**config.mk**
```make
export PLATFORM = ihp-sg13g2
export DESIGN_NAME = instr_fetch_unit
export DESIGN_NICKNAME = d
export VERILOG_FILES = /design/src/rtl/riscv_pkg.sv /design/src/rtl/fetch_queue.sv /design/src/rtl/instr_fetch_unit.sv
export SDC_FILE = /design/constraint.sdc
export NUM_CORES = 1
export LEC_CHECK = 0
export BUFFER_PORTS_ARGS = -buffer_cell sg13g2_buf_1
export CAP_MARGIN = 20
export CORE_AREA = 25 25 272 324
export DETAILED_ROUTE_END_ITERATION = 6
export DIE_AREA = 0 0 297 349
export HOLD_SLACK_MARGIN = 0.03
export PLACE_DENSITY_LB_ADDON = 0.3
export SLEW_MARGIN = 20
export SYNTH_ARGS = -nofsm -noshare
export SYNTH_HDL_FRONTEND = slang
export SYNTH_SLANG_ARGS = --single-unit
```
**constraint.sdc**
```tcl
create_clock -name clk -period 3.3 [get_ports clk]
set_clock_uncertainty 0.05 [all_clocks]
set_input_delay 0.495 -clock clk [delete_from_list [all_inputs] [get_ports clk]]
set_output_delay 0.495 -clock clk [all_outputs]
set_load 0.02 [all_outputs]
```
**src/rtl/riscv_pkg.sv**
```systemverilog
// Shared widths and the fetch-queue entry type for the RV32I front end.
package riscv_pkg;

  localparam int XLEN     = 32;
  localparam int INSTR_W  = 32;
  localparam int OP_W     = 7;
  localparam int FUNCT3_W = 3;
  localparam int FUNCT7_W = 7;

  // One buffered instruction together with the address it was fetched from.
  typedef struct packed {
    logic [INSTR_W-1:0] instr;
    logic [XLEN-1:0]    pc;
  } fetch_entry_t;

  // Instructions are word aligned; the low two address bits are forced to zero.
  function automatic logic [XLEN-1:0] align_pc(input logic [XLEN-1:0] addr);
    return {addr[XLEN-1:2], 2'b00};
  endfunction

endpackage

```
**src/rtl/fetch_queue.sv**
```systemverilog
// Small in-order FIFO of fetched instructions with a single-cycle flush.
// The head is read straight out of registered storage.
module fetch_queue
  import riscv_pkg::*;
#(
  parameter int DEPTH = 2
) (
  input  logic                         clk,
  input  logic                         reset,
  input  logic                         flush_i,
  input  logic                         push_i,
  input  fetch_entry_t                 entry_i,
  input  logic                         pop_i,
  output fetch_entry_t                 head_o,
  output logic                         full_o,
  output logic                         empty_o,
  output logic [$clog2(DEPTH+1)-1:0]   count_o
);

  localparam int AW = (DEPTH > 1) ? $clog2(DEPTH) : 1;
  localparam int CW = $clog2(DEPTH + 1);

  fetch_entry_t  mem_q [DEPTH];
  logic [AW-1:0] wr_ptr_q, wr_ptr_d;
  logic [AW-1:0] rd_ptr_q, rd_ptr_d;
  logic [CW-1:0] count_q, count_d;
  logic          do_push;
  logic          do_pop;

  assign empty_o = (count_q == '0);
  assign full_o  = (count_q == CW'(DEPTH));
  assign count_o = count_q;
  assign head_o  = mem_q[rd_ptr_q];

  // A full queue can still take a push when the head leaves in the same cycle.
  assign do_pop  = pop_i && !empty_o;
  assign do_push = push_i && (!full_o || do_pop);

  // Next pointers and occupancy; flush empties the queue and wins over push/pop.
  always_comb begin
    wr_ptr_d = wr_ptr_q;
    rd_ptr_d = rd_ptr_q;
    count_d  = count_q;
    if (flush_i) begin
      wr_ptr_d = '0;
      rd_ptr_d = '0;
      count_d  = '0;
    end else begin
      if (do_push) wr_ptr_d = wr_ptr_q + AW'(1);
      if (do_pop)  rd_ptr_d = rd_ptr_q + AW'(1);
      case ({do_push, do_pop})
        2'b10:   count_d = count_q + CW'(1);
        2'b01:   count_d = count_q - CW'(1);
        default: count_d = count_q;
      endcase
    end
  end

  // Pointer and occupancy registers.
  always_ff @(posedge clk) begin
    if (reset) begin
      wr_ptr_q <= '0;
      rd_ptr_q <= '0;
      count_q  <= '0;
    end else begin
      wr_ptr_q <= wr_ptr_d;
      rd_ptr_q <= rd_ptr_d;
      count_q  <= count_d;
    end
  end

  // Entry storage; contents are only observed while the queue is non-empty.
  always_ff @(posedge clk) begin
    if (do_push && !flush_i) mem_q[wr_ptr_q] <= entry_i;
  end

endmodule

```
**src/rtl/instr_fetch_unit.sv**
```systemverilog
// Instruction fetch front end: issues word fetches, tracks their PCs, drops
// responses made stale by a redirect and hands {instr, pc, pc+4} to decode.
module instr_fetch_unit
  import riscv_pkg::*;
#(
  parameter logic [XLEN-1:0] RESET_PC = '0,
  parameter int              QDEPTH   = 2
) (
  input  logic               clk,
  input  logic               reset,
  output logic               imem_req_valid,
  input  logic               imem_req_ready,
  output logic [XLEN-1:0]    imem_req_addr,
  input  logic               imem_rsp_valid,
  input  logic [INSTR_W-1:0] imem_rsp_data,
  output logic               dec_valid,
  input  logic               dec_ready,
  output logic [INSTR_W-1:0] dec_instr,
  output logic [XLEN-1:0]    dec_pc,
  output logic [XLEN-1:0]    dec_pcplus4,
  input  logic               redirect_valid,
  input  logic [XLEN-1:0]    redirect_pc
);

  localparam int CW = $clog2(QDEPTH + 1);
  localparam int AW = (QDEPTH > 1) ? $clog2(QDEPTH) : 1;
  localparam int LW = CW + 2;

  logic [XLEN-1:0] pc_q, pc_d;
  logic [XLEN-1:0] pend_addr_q, pend_addr_d;
  logic            pending_q, pending_d;
  logic [CW-1:0]   inflight_q, inflight_d;
  logic [CW-1:0]   drop_q, drop_d;

  logic [XLEN-1:0] trk_q [QDEPTH];
  logic [AW-1:0]   trk_wr_q, trk_rd_q;

  fetch_entry_t    q_head;
  fetch_entry_t    push_entry;
  logic            q_full, q_empty;
  logic [CW-1:0]   q_count;

  logic            dec_pop;
  logic            fresh_ok;
  logic            req_fire;
  logic            rsp_take;
  logic            push_valid;
  logic [LW-1:0]   live;

  // Live work = queued (minus the head leaving now) + undropped outstanding fetches.
  // Counting the departing head as free keeps one instruction per cycle flowing.
  assign dec_pop  = dec_valid && dec_ready;
  assign live     = LW'(q_count) - LW'(dec_pop) + LW'(inflight_q) + LW'(pending_q) - LW'(drop_q);
  assign fresh_ok = (live < LW'(QDEPTH)) && (inflight_q < CW'(QDEPTH));

  // A request that was raised without ready stays up with its original address.
  assign imem_req_valid = !reset && (pending_q || fresh_ok);
  assign imem_req_addr  = pending_q ? pend_addr_q : pc_q;
  assign req_fire       = imem_req_valid && imem_req_ready;
  assign rsp_take       = imem_rsp_valid && (inflight_q != '0);
  assign push_valid     = rsp_take && (drop_q == '0) && !redirect_valid;

  assign push_entry = '{instr: imem_rsp_data, pc: trk_q[trk_rd_q]};

  // PC advances when a fresh request is launched; a held request keeps its own
  // copy of the address, so a redirect can retarget pc without disturbing it.
  always_comb begin
    pc_d        = pc_q;
    pend_addr_d = pend_addr_q;
    pending_d   = 1'b0;
    inflight_d  = inflight_q;
    drop_d      = drop_q;

    if (imem_req_valid && !pending_q) pc_d = pc_q + XLEN'(4);
    if (imem_req_valid && !imem_req_ready) begin
      pending_d   = 1'b1;
      pend_addr_d = imem_req_addr;
    end

    case ({req_fire, rsp_take})
      2'b10:   inflight_d = inflight_q + CW'(1);
      2'b01:   inflight_d = inflight_q - CW'(1);
      default: inflight_d = inflight_q;
    endcase

    if (rsp_take && (drop_q != '0)) drop_d = drop_q - CW'(1);

    // Everything already issued or still held is now stale and must be discarded.
    if (redirect_valid) begin
      pc_d   = align_pc(redirect_pc);
      drop_d = inflight_d + CW'(pending_d);
    end
  end

  // Issue and drop bookkeeping registers.
  always_ff @(posedge clk) begin
    if (reset) begin
      pc_q        <= RESET_PC;
      pend_addr_q <= '0;
      pending_q   <= 1'b0;
      inflight_q  <= '0;
      drop_q      <= '0;
    end else begin
      pc_q        <= pc_d;
      pend_addr_q <= pend_addr_d;
      pending_q   <= pending_d;
      inflight_q  <= inflight_d;
      drop_q      <= drop_d;
    end
  end

  // PC tracker pointers: one slot per accepted request, freed by its response.
  always_ff @(posedge clk) begin
    if (reset) begin
      trk_wr_q <= '0;
      trk_rd_q <= '0;
    end else begin
      if (req_fire) trk_wr_q <= trk_wr_q + AW'(1);
      if (rsp_take) trk_rd_q <= trk_rd_q + AW'(1);
    end
  end

  // PC tracker storage, written with the address of each accepted request.
  always_ff @(posedge clk) begin
    if (req_fire) trk_q[trk_wr_q] <= imem_req_addr;
  end

  fetch_queue #(
    .DEPTH (QDEPTH)
  ) u_queue (
    .clk     (clk),
    .reset   (reset),
    .flush_i (redirect_valid),
    .push_i  (push_valid),
    .entry_i (push_entry),
    .pop_i   (dec_ready),
    .head_o  (q_head),
    .full_o  (q_full),
    .empty_o (q_empty),
    .count_o (q_count)
  );

  assign dec_valid   = !q_empty;
  assign dec_instr   = dec_valid ? q_head.instr : '0;
  assign dec_pc      = dec_valid ? q_head.pc : '0;
  assign dec_pcplus4 = dec_valid ? (q_head.pc + XLEN'(4)) : '0;

  // The issue rule must leave room for every response that is kept.
  assert property (@(posedge clk) disable iff (reset)
                   !(push_valid && q_full && !dec_pop));

endmodule

```
# --- Word-level counts from Yosys, hierarchy flattened ---
# Memory sizes are Yosys's and may differ from the RTL's. A register that Yosys moved wholly into a read port is not among the register bits.
# Index checks and enable logic that the tools add are counted.
word_totals:
  ff_bits: 75
  inputBits: 70
  word_cells: 83
  mem_count: 2
  ram_bits: 192
mem_list:
  columns: ["name", "words", "word_bits", "read_ports", "rd_clocked_by_memory_dff", "write_ports", "line_no", "text"]
  rows:
  - ["u_queue.mem_q", 2, 64, 1, 1, 1, "fetch_queue.sv:23", "fetch_entry_t mem_q [DEPTH];"]
  - ["trk_q", 2, 32, 1, 1, 1, "instr_fetch_unit.sv:35", "logic [XLEN-1:0] trk_q [QDEPTH];"]
op_classes:
  order_cmp: 2
  eq_ne: 5
  reduce_logical: 28
  addsub: 16
  muxes: 19
op_table:
  columns: ["cell", "count"]
  rows:
  - ["$mux 32", 6]
  - ["$add 32x3->32 const B", 2]
  - ["$logic_and 1x1->1", 12]
  - ["$reduce_bool 2->1", 5]
  - ["$mux 1", 9]
  - ["$pmux 2 s2", 2]
  - ["$eq 2x2->1 const B", 3]
  - ["$logic_not 1->1", 6]
  - ["$sub 2x1->2 const B", 3]
  - ["$add 1x1->1 const B", 4]
  - ["$add 2x1->2 const B", 2]
  - ["$add 3x3->4", 1]
  - ["$add 4x1->4", 1]
  - ["$eq 2x1->1 const B", 2]
  - ["$logic_not 2->1", 2]
  - ["$lt 4x2->1 const B", 1]
  - ["$mux 2", 2]
  - ["$sub 4x2->4", 1]
  - ["$sub 2x1->3", 1]
  - ["$add 2x1->2", 1]
  - ["$logic_or 1x1->1", 2]
  - ["$lt 2x2->1 const B", 1]
  - ["$reduce_or 2->1", 1]

# --- Depth between registers and ports, before layout ---
# Gate-level depths: netlist (run 1).
depth:
  word_depth: 16
  ltp_mapped: 12
  mapped_depth_nobuf: 8

# --- Cells and area by module ---
# Synthesis (run 1) repeated with hierarchy kept, for this count alone.
unflattened:
  cells_unflattened: 1240
  hier_area_um2: 25457.6
modules_own_cells:
  columns: ["module", "instances", "seq_area_each_um2", "area_per_inst_um2", "cells_each"]
  rows:
  - ["instr_fetch_unit", 1, 6564.5, 14435.1, 862]
  - ["fetch_queue", 1, 6515.5, 11022.5, 378]

# --- Worst setup path after synthesis (run 1) ---
# OpenSTA, ideal clock, no wires.
synth_path:
  path_type: "register to output"
  start: "register (tool-made name)"
  end: "output dec_pcplus4[27]"
  required_ps: 2755
  setup_slack_ps: 1324
  t_arrival_ps: 1431
  n_path_buf: 4
  stages_incl_launch_ff: 12
  path_cell_list: "dfrbpq_1 -> buf_8 -> buf_16 -> mux2_2 -> and3_2 -> nand4_1 -> buf_4 -> or4_1 -> buf_1 -> nor3_2 -> xnor2_1 -> nor2_1"
synth_lines:
  columns: ["item", "line_no", "text"]
  rows:
  - ["to (decl)", "instr_fetch_unit.sv:20", "output logic [XLEN-1:0] dec_pcplus4,"]

==> metrics.md, run 1 <==
| Metric | Value |
|---|---|
| Post-synthesis area per instance | 18.0 um2 |
| DIE AREA | 0.104 mm2 |
| Hold-critical path depth | 1 |
| Root Buffer Master | buf_16 |
| Max-fanout violation count | 0 |
| Post-Synthesis Cells | 1405 |
| Setup TNS | 0 ps |
| Number of synthesized register bits | 267 |
| Via count of the first global-routing pass | 11103 |
| Cell internal pwr | 7780 uW |
| Number of DRC violations after detailed routing | 0 |
| Standard-cell rows | 78 |
| Final worst path period share | 0.900 |
| Logic gate share of total power | 0.106 |
| Vias | 10535 |
| Final RePlAce weighted congestion | 0.576 |
| Cell with the most instances on the worst path | buf_1 |
| Number of sinks handled by clock tree synthesis | 267 |
| Kind of end point of the critical path | primary output |
| Worst hold slack | 223 ps |
| Switch share | 0.183 |
| CTS tree | built |
| # IOs | 200 |
| Tapcells | 0 |
| Post-CTS Resized | 0 |
| Power density cells | 312 mW/mm2 |
| Port-buffer cells | 197 |
| Number of nets with antenna violations after detailed routing | 0 |
| Global-route wire length before repair | 77000 um |
| Core area | 0.0726 mm2 |
| Yosys cell types | 39 |
| Smallest setup slack after layout | 332 ps |
| XOR/XNOR share of the synthesized area | 0.0334 |
| Arrival time at the worst endpoint | 2420 ps |
| Worst path cell trace | buf_1 > nand2b_1 > o21ai_1 > nand4_1 > buf_1 > nor4_2 > nand3_1 > xnor2_1 > nor2_2 > buf_1 |
| Endpoints failing setup | 0 |
| Post-CTS setup buffers | 0 |
| Maximum fanout along the worst path | 7 |
| Time the final worst path needs with I/O delays and setup | 2970 ps |
| Inserted Clock Buffers | 43 |
| Wire length per cell | 26.4 um |
| Proportion of power drawn by flip-flops and latches | 0.556 |
| Final Hold Vio Count | 0 |
| Complex-gate fraction of the synthesized area | 0.0950 |
| Die width | 297 um |
| Critical-path cell with the highest stage delay | nand4_1 |
| Type of the most critical hold path | reg2reg |
| Setup Crit Path Kind | reg2out |
| Maximum vdd ir drop | 6320 uV |
| R2R Path End | trk_q[0][20] |
| Critical path data required time | 2750 ps |
| Mux share of post-synthesis cell area | 0.123 |
| Area fraction in and, or, nand and nor cells after synthesis | 0.174 |
| Depth of the worst register-to-register path | 9 |
| Number of detailed-routing iterations run before antenna repair | 5 |
| R2r startpoint | u_queue.count_o[0] |
| Hold Buf Count CTS | 0 |
| Combined global-route utilization of all metal layers | 0.0632 |
| Clock insertion delay at the later pin of the skew report | 260 ps |
| Min-Delay Endpoint | pend_addr_q[0] |
| Initial DRC count | 418 |
| ANT cells | 0 |
| Clk network pwr share | 0.338 |
| Setup repair after global routing missed its margin | false |
| Number of antenna violations at the first check in global routing | 0 |
| Reg-to-reg setup timing slack | 1070 ps |
| Final #Nets | 1998 |
| Final HPWL DP | 41300 um |
| Routed via count divided by cell count | 5.45 |
| Prevailing post-synth register cell | dfrbpq_1 |
| Warnings from Yosys | 1 |
| Largest stage delay on the critical path | 350 ps |
| DIE HEIGHT | 349 um |
| Overall power | 9530 uW |
| Number of buffers between clock root and the deepest sink | 3 |
| Leakage component of the power | 2.79 uW |
| Nature of the critical path startpoint | flop |
| Sequential share of the synthesized area | 0.518 |
| Area delta synth->final | 20.9% |
| Switching power summed over all nets | 1740 uW |
| Netlist area before placement | 0.0252 mm2 |
| Total wire length after detailed routing | 50900 um |
| Achievable clock frequency | 0.337 GHz |
| Initial core utilization | 0.348 |
| Clock Pin Slew Worst Setup and Hold Paths | 20 ps |
| Number of maximum-capacitance violations | 0 |
| FILL cells | 4399 |
| Least-Margin Pin Slew | 572 ps |
| Leftover overflow at the end of global routing | 0 |
| Core utilization of the finished layout | 0.420 |
| Dominant combinational cell family by area after synthesis | simple AND/OR/NAND/NOR gates |
| Slew margin rel. | 0.772 |
| Beginning of the worst hold path | pend_addr_q[0] |
| Maximum level of the CTS H-tree | 3 |
| Maximum number of pins on one net before global-route repair | 9 |
| Worst setup slack before clock tree synthesis | 573 ps |
| Outcome | finished clean |
| Max-slew violations | 0 |
| Fraction of layout instances using a drive strength above 1 | 0.0336 |
[cell usage after synthesis (all sizes together) (2+ instances only)]
master	count	area share
a21oi	150	0.054
a22oi	7	0.0030
mux2	171	0.12
and4	6	0.0035
and2	31	0.011
nand3b	8	0.0040
and3	11	0.0055
nand2	131	0.038
nor4	14	0.0073
nand2b	43	0.015
xnor2	45	0.026
nor2b	48	0.017
buf	115	0.052
a21o	7	0.0035
o21ai	93	0.033
or2	3	0.0011
a221oi	2	0.0012
nand4	8	0.0035
nor2	125	0.036
xor2	13	0.0075
dfrbpq	267	0.52
inv	23	0.0052
nand3	26	0.0093
nor3	54	0.020
or4	2	0.0012
[power by group through the flow]
stage	Combinational, uW	Clock (uW)	Sequential, uW
floorplan	813	0	5250
global placement	988	0	5320
detailed placement	1010	0	5330
CTS	1020	3260	5300
global route	1140	3380	5340
finish	1010	3220	5300
[through the flow]
stage,std cells,cell area [um2]
6_report,1933,30500
3_5_place_dp,1883,28300
2_1_floorplan,1671,27200
4_1_cts,1933,30500
3_3_place_gp,1883,28300
5_1_grt,1933,30500
[cells by family (layout without fill, tap and decap cells)]
| kind of cell | count (synthesis) | after routing |
|---|---|---|
| XOR/XNOR | 58 | 58 |
| AO/OA/AOI/OAI | 259 | 259 |
| other | 1 | 267 |
| buffers and inverters | 138 | 400 |
| multiplexers | 171 | 171 |
| flip-flops | 267 | 267 |
| AND/OR/NAND/NOR | 511 | 511 |
[final cells by class]
cell class | instances | area (um2) | area share
Inverter | 23 | 131 | 0.00428
Clock buffer | 50 | 2270 | 0.0743
Multi-Input combinational cell | 999 | 10700 | 0.351
Tie cell | 267 | 1940 | 0.0635
Timing Repair Buffer | 327 | 2390 | 0.0782
Sequential cell | 267 | 13100 | 0.428
[how the worst max path moves through the flow]
stage	from	to	depth (start not counted)
after floorplan	flop	dec_pcplus4[27]	11
after global placement	flop	dec_pcplus4[31]	10
after detailed placement	flop	dec_pcplus4[31]	10
after CTS	flop	dec_pcplus4[31]	10
after global routing	flop	dec_pcplus4[31]	10
final	flop	dec_pcplus4[31]	10
[routing by layer]
metal,wire (um),vias to the layer above,global-route usage
Metal4,517,0,0
Metal1,-,5790,-
Metal5,0,-,0
Metal2,24600,4644,0.139
Metal3,25800,101,0.116
[placed cells by master, fill, tap and decap left out, types with 10 or more instances in the layout]
master	Yosys	routed
buf_1	60	323
dfrbpq_1	267	267
tiehi	1	267
mux2_1	170	170
a21oi_1	150	150
nand2_1	131	131
nor2_1	123	123
o21ai_1	93	93
nor3_1	53	53
buf_16	1	50
nor2b_1	47	47
xnor2_1	45	45
nand2b_1	43	43
and2_1	30	30
nand3_1	26	26
inv_1	22	22
xor2_1	13	13
nor4_1	11	11
and3_1	10	10
[flip-flops by register name, indices dropped and copies added (netlist names), named ones only]
name and flops:
u_queue.mem_q 128, trk_q 64, pend_addr_q 32, pc_q 30
drop_q 2, inflight_q 2, u_queue.count_o 2, pending_q 1
trk_rd_q 1, trk_wr_q 1, u_queue.rd_ptr_q 1, u_queue.wr_ptr_q 1
[worst max-delay path, delay by kind of cell, from the launching register on]
family	cells	cell delay, ps
simple gates	5	970
buf+inv	3	490
compound gates	1	330
flops	1	240
xor+xnor	1	140
(Power assumes the default switching activity.)
==> inputs of run 2 (changes only) <==
--- a/config.mk
+++ b/config.mk
@@ -7,9 +7,9 @@
 export LEC_CHECK = 0
 export BUFFER_PORTS_ARGS = -buffer_cell sg13g2_buf_1
 export CAP_MARGIN = 20
-export CORE_AREA = 25 25 272 324
+export CORE_AREA = 25 25 243 289
 export DETAILED_ROUTE_END_ITERATION = 6
-export DIE_AREA = 0 0 297 349
+export DIE_AREA = 0 0 268 314
 export HOLD_SLACK_MARGIN = 0.03
 export PLACE_DENSITY_LB_ADDON = 0.3
 export SLEW_MARGIN = 20
==> metrics.md, run 2 (synthesis results as in run 1) <==
| Metric | Value |
|---|---|
| Initial DRC count | 408 (-2.4%) |
| Worst hold slack | 220 ps (-3.36 ps) |
| Type of the most critical hold path | reg2reg |
| Largest registers in the final layout | u_queue.mem_q x128, trk_q x64, pend_addr_q x32 |
| Final HPWL DP | 38800 um (-6.2%) |
| Beginning of the worst hold path | pend_addr_q[0] |
| Register area | 0.0131 mm2 (unchanged) |
| Hold Buf Count CTS | 0 (unchanged) |
| Slew margin rel. | 0.785 (+0.0130) |
| Tapcells | 0 (unchanged) |
| Clock Pin Slew Worst Setup and Hold Paths | 30 ps (about the same) |
| Kind of end point of the critical path | primary output |
| Critical path data required time | 2750 ps (about the same) |
| Number of maximum-capacitance violations | 0 (unchanged) |
| Final Hold Vio Count | 0 (unchanged) |
| Post-CTS setup buffers | 0 (unchanged) |
| Standard-cell rows | 69 (-12%) |
| Total wire length after detailed routing | 48000 um (-5.8%) |
| Wire length per cell | 24.7 um (-6.2%) |
| Max-fanout violation count | 0 (unchanged) |
| Final worst path period share | 0.892 (-0.00783) |
| Global-route wire length before repair | 74000 um (-3.9%) |
| Final RePlAce weighted congestion | 0.561 (-2.6%) |
| Number of DRC violations after detailed routing | 0 (unchanged) |
| Least-Margin Pin Slew | 539 ps (-32.6 ps) |
| Root Buffer Master | buf_8 |
| Flip-flop count of the largest register after layout | 128 (unchanged) |
| Port-buffer cells | 197 (unchanged) |
| FILL cells | 3131 (-29%) |
| Leakage component of the power | 1.80 uW (-35%) |
| R2r startpoint | inflight_q[0] |
| Arrival time at the worst endpoint | 2400 ps (-20 ps) |
| R2R Path End | pend_addr_q[25] |
| Min-Delay Endpoint | pend_addr_q[0] |
| Fraction of layout instances using a drive strength above 1 | 0.0345 (+0.000892) |
| Final #Nets | 2006 (+0.40%) |
| Number of detailed-routing iterations run before antenna repair | 4 (-1) |
| Outcome | finished clean |
| CTS tree | built |
| Time the final worst path needs with I/O delays and setup | 2940 ps (-25.8 ps) |
| Core area | 0.0567 mm2 (-22%) |
| Maximum vdd ir drop | 3490 uV (-45%) |
| Number of sinks handled by clock tree synthesis | 267 (unchanged) |
| Routed via count divided by cell count | 5.44 (-0.23%) |
| Post-CTS Resized | 0 (unchanged) |
| Reg-to-reg setup timing slack | 990 ps (-80 ps) |
| Nature of the critical path startpoint | flop |
| Via count of the first global-routing pass | 11035 (-0.61%) |
| Endpoints failing setup | 0 (unchanged) |
| Maximum number of pins on one net before global-route repair | 9 (unchanged) |
| Hold-critical path depth | 1 (unchanged) |
| Number of nets with antenna violations after detailed routing | 0 (unchanged) |
| Maximum fanout along the worst path | 8 (+1) |
| Commonest non-fill, non-tap cell in the layout | buf_1 |
| Final standard cell area without fillers | 0.0304 mm2 (-0.44%) |
| Depth of the worst register-to-register path | 12 (+3) |
| Max-slew violations | 0 (unchanged) |
| Vias | 10554 (+0.18%) |
| Number of buffers between clock root and the deepest sink | 3 (unchanged) |
| Initial core utilization | 0.445 (+0.0974) |
| Setup repair after global routing missed its margin | false |
| Maximum level of the CTS H-tree | 3 (unchanged) |
| Power density cells | 305 mW/mm2 (-2.4%) |
| DIE HEIGHT | 314 um (-10%) |
| Core utilization of the finished layout | 0.536 (+0.115) |
| # IOs | 200 (unchanged) |
| Die width | 268 um (-9.8%) |
| DIE AREA | 0.0842 mm2 (-19%) |
| Number of antenna violations at the first check in global routing | 0 (unchanged) |
| Inserted Clock Buffers | 43 (unchanged) |
| Clock insertion delay at the later pin of the skew report | 300 ps (+40 ps) |
| Leftover overflow at the end of global routing | 0 (unchanged) |
| Most frequent cells in the layout | buf_1, dfrbpq_1, tiehi, mux2_1, a21oi_1 |
| Placed standard-cell area | 0.0283 mm2 (+0.17%) |
| Combined global-route utilization of all metal layers | 0.0742 (+0.0110) |
| Register with the most flip-flops | u_queue.mem_q |
| Setup Crit Path Kind | reg2out |
| ANT cells | 0 (unchanged) |
| Achievable clock frequency | 0.340 GHz (+0.88%) |
| Setup TNS | 0 ps (unchanged) |
| Area delta synth->final | 20.4% |
| Multi-input combinational cell area | 0.0107 mm2 (unchanged) |
[run 2: cell count changes in the layout (fill, tap and decap cells not counted), sizes merged]
cell / delta
buf: +8
[run 2: stage by stage]
step,setup WS (ps),cells,total power (uW)
5_1_grt,60.8,1941,9610
2_1_floorplan,1320,1671,6070
3_5_place_dp,511,1890,6330
3_3_place_gp,592,1890,6280
4_1_cts,151,1940,9320
6_report,357,1941,9260
[run 2: final cells by class]
class | count | area share
inverters | 23 | 0.00430
clock buffers | 50 | 0.0682
repair buffers | 335 | 0.0805
flip-flops and latches | 267 | 0.430
multi-input cells | 999 | 0.353
tie cells | 267 | 0.0638
[run 2: power breakdown]
group / internal [uW] / total, uW / switching [uW]
clock: 2000 / 2970 / 970
combinational: 487 / 996 / 508
sequential: 5090 / 5300 / 205
[run 2: worst max path at each step]
stage,start,endpoint,slack (ps),cells after the start
finish,flop,dec_pcplus4[31],360,11
global route,flop,dec_pcplus4[31],60,11
CTS,flop,dec_pcplus4[31],150,10
detailed placement,flop,dec_pcplus4[31],510,10
global placement,flop,dec_pcplus4[31],590,10
floorplan,flop,dec_pcplus4[27],1320,11
[run 2: worst max-delay path: stages (launching register included)]
cell	delay (ps)
dfrbpq_1	240
buf_1	190
buf_1	210
buf_1	190
buf_1	190
and2_1	140
a22oi_1	120
nor4_2	310
nand3_1	190
xnor2_1	140
nor2_2	50
buf_1	130
[run 2: metal layers]
metal,wire length (um),vias to the layer above,part of all wire,GRT usage
Metal1,-,5788,-,-
Metal3,23500,110,0.49,0.130
Metal2,23800,4656,0.50,0.170
Metal4,604,0,0.013,0.000205
Metal5,0,-,0,0
==> inputs of run 3 (changes only) <==
==> constraint.sdc (replaced) <==
create_clock -name clk -period 3.1 [get_ports clk]
set_clock_uncertainty 0.05 [all_clocks]
set_input_delay 0.465 -clock clk [delete_from_list [all_inputs] [get_ports clk]]
set_output_delay 0.465 -clock clk [all_outputs]
set_load 0.02 [all_outputs]
==> metrics.md, run 3 (synthesis results as in run 1) <==
| Metric | Value |
|---|---|
| Initial DRC count | 406 (-0.49%) |
| Outcome | finished clean |
| # placed instances | 1886 (-0.21%) |
| Fraction of layout instances using a drive strength above 1 | 0.0392 (+0.00472) |
| Final #Nets | 2002 (-0.20%) |
| Number of sinks handled by clock tree synthesis | 267 (unchanged) |
| Global-route wire length before repair | 74200 um (+0.25%) |
| Time the final worst path needs with I/O delays and setup | 2770 ps |
| Hold-critical path depth | 1 (unchanged) |
| Nature of the critical path startpoint | flop |
| Slew margin rel. | 0.753 (-0.0319) |
| Number of maximum-capacitance violations | 0 (unchanged) |
| Via count of the first global-routing pass | 11103 (+0.62%) |
| Power density cells | 325 mW/mm2 (+6.5%) |
| Setup TNS | 0 ps (unchanged) |
| Leftover overflow at the end of global routing | 0 (unchanged) |
| Setup Crit Path Kind | reg2out |
| ANT cells | 0 (unchanged) |
| Final RePlAce weighted congestion | 0.565 (+0.86%) |
| Vias | 10540 (-0.13%) |
| Min-Delay Endpoint | pend_addr_q[0] |
| Placed standard-cell area | 0.0283 mm2 (about the same) |
| Reg-to-reg setup timing slack | 880 ps (-110 ps) |
| Die width | 268 um (unchanged) |
| Beginning of the worst hold path | pend_addr_q[0] |
| Register with the most flip-flops | u_queue.mem_q |
| Maximum vdd ir drop | 4710 uV (+35%) |
| Kind of end point of the critical path | primary output |
| Worst path cell trace | buf_1 > buf_1 > mux2_1 > and2_1 > nand4_1 > nor4_2 > nand3_1 > xnor2_1 > nor2_2 > buf_1 |
| Standard-cell rows | 69 (unchanged) |
| Clock insertion delay at the later pin of the skew report | 310 ps (about the same) |
| Commonest non-fill, non-tap cell in the layout | buf_1 |
| # IOs | 200 (unchanged) |
| Final Non-Filler Cells | 1937 (-0.21%) |
| Root Buffer Master | buf_8 |
| Critical path data required time | 2580 ps (-170 ps) |
| Final Hold Vio Count | 0 (unchanged) |
| Core area | 0.0567 mm2 (unchanged) |
| Endpoints failing setup | 0 (unchanged) |
| Inserted Clock Buffers | 43 (unchanged) |
| Cell with the most instances on the worst path | buf_1 |
| GR Util Metal3 | 0.131 (+0.000481) |
| Least-Margin Pin Slew | 619 ps (+80.0 ps) |
| Arrival time at the worst endpoint | 2260 ps (-140 ps) |
| Setup repair after global routing missed its margin | false |
| Maximum fanout along the worst path | 8 (unchanged) |
| Achievable clock frequency | 0.360 GHz |
| Number of DRC violations after detailed routing | 0 (unchanged) |
| Flip-flop count of the largest register after layout | 128 (unchanged) |
| Routed via count divided by cell count | 5.44 (about the same) |
| Total length of routed Metal3 wires | 23500 um (about the same) |
| Number of detailed-routing iterations run before antenna repair | 4 (unchanged) |
| Leakage component of the power | 1.81 uW (+0.31%) |
| Largest stage delay on the critical path | 330 ps (+20 ps) |
| Final standard cell area without fillers | 0.0304 mm2 (about the same) |
| Total buffers and inverters traversed by the critical path | 3 (-2) |
| Type of the most critical hold path | reg2reg |
| R2r startpoint | inflight_q[0] |
| CTS tree | built |
| Initial core utilization | 0.445 (unchanged) |
| Final worst path period share | 0.895 |
| Max-slew violations | 0 (unchanged) |
| Depth of the worst register-to-register path | 12 (unchanged) |
| Number of antenna violations at the first check in global routing | 0 (unchanged) |
| Maximum level of the CTS H-tree | 3 (unchanged) |
| Final HPWL DP | 38800 um (about the same) |
| Tapcells | 0 (unchanged) |
| Metal4 GRT Util | 0.000102 (-0.000102) |
| Most frequent cells in the layout | buf_1, dfrbpq_1, tiehi, mux2_1, a21oi_1 |
| Global routing usage on Metal2 | 0.169 (-0.00113) |
| Total wire length after detailed routing | 48400 um (+0.83%) |
| Number of buffers between clock root and the deepest sink | 3 (unchanged) |
| Number of nets with antenna violations after detailed routing | 0 (unchanged) |
| Max-fanout violation count | 0 (unchanged) |
| Combined global-route utilization of all metal layers | 0.0741 (-0.000135) |
| R2R Path End | pend_addr_q[24] |
| Port-buffer cells | 197 (unchanged) |
| Critical-path cell with the highest stage delay | nor4_2 |
| DIE HEIGHT | 314 um (unchanged) |
| Cell family with the largest share of critical-path delay | simple AND/OR/NAND/NOR gates |
| Wire length per cell | 25.0 um (+1.0%) |
| Area delta synth->final | 20.5% (about the same) |
| Clock Pin Slew Worst Setup and Hold Paths | 20 ps (about the same) |
| Most used routing layer in global routing | Metal2 |
| DIE AREA | 0.0842 mm2 (unchanged) |
| Wire length on Metal2 | 24300 um (+2.0%) |
| Maximum number of pins on one net before global-route repair | 9 (unchanged) |
| Worst setup slack before clock tree synthesis | 592 ps (+81.0 ps) |
| DR WL Metal4 | 508 um (-16%) |
| Smallest setup slack after layout | 326 ps (-31.9 ps) |
| Largest registers in the final layout | u_queue.mem_q x128, trk_q x64, pend_addr_q x32 |
[run 3: cell types whose count changed in the layout (fill, tap and decap cells not counted)]
cell	before	now
buf_2	5	9
buf_1	329	316
buf_4	1	5
buf_8	9	10
[run 3: layer usage]
layer   share of wire  up-vias
Metal2           0.50     4654
Metal5        0.00012        -
Metal4          0.011        2
Metal3           0.49       94
Metal1              -     5790
[run 3: repair_timing]
action | CTS | global route
setup buffers | 0 | 1
hold buffers | 0 | 0
endpoints found under the hold margin | 0 | 0
endpoints found under the setup margin | 0 | 1
gates resized for setup | 0 | 0
[run 3: final cells by class]
| class | count | area [um2] |
|---|---|---|
| Inverter | 23 | 131 |
| Multi-Input combinational cell | 999 | 10700 |
| Fill cell | 3132 | 26300 |
| Clock buffer | 50 | 2070 |
| Timing Repair Buffer | 331 | 2470 |
| Tie cell | 267 | 1940 |
| Sequential cell | 267 | 13100 |
[run 3: worst max path at each step]
stage	end	slack [ps]	depth (start not counted)
3_5_place_dp	dec_pcplus4[31]	590	10
4_1_cts	dec_pcplus4[31]	220	9
2_1_floorplan	dec_pcplus4[27]	1150	11
6_report	dec_pcplus4[31]	330	10
5_1_grt	dec_pcplus4[31]	20	10
3_3_place_gp	dec_pcplus4[21]	640	9
[run 3: power by group]
part	switching (uW)	internal (uW)
combinational	550	524
sequential	216	5420
clock	1040	2130
total	1800	8070
[run 3: worst reg2reg max path, stage by stage, from the launching register on]
cell,delay [ps]
dfrbpq_1,180
buf_1,170
xnor2_1,200
a22oi_1,130
o21ai_1,140
a221oi_1,150
buf_1,230
nand2b_1,300
inv_4,110
buf_2,140
buf_1,140
nor2_1,50
nor3_1,100
[run 3: stage by stage]
step | hold slack (ps) | total power [uW] | util
4_1_cts | 226 | 9930 | 0.536
6_report | 225 | 9870 | 0.536
3_5_place_dp | 219 | 6750 | 0.500
5_1_grt | 242 | 10200 | 0.536
2_1_floorplan | 203 | 6460 | -
3_3_place_gp | 213 | 6700 | 0.500
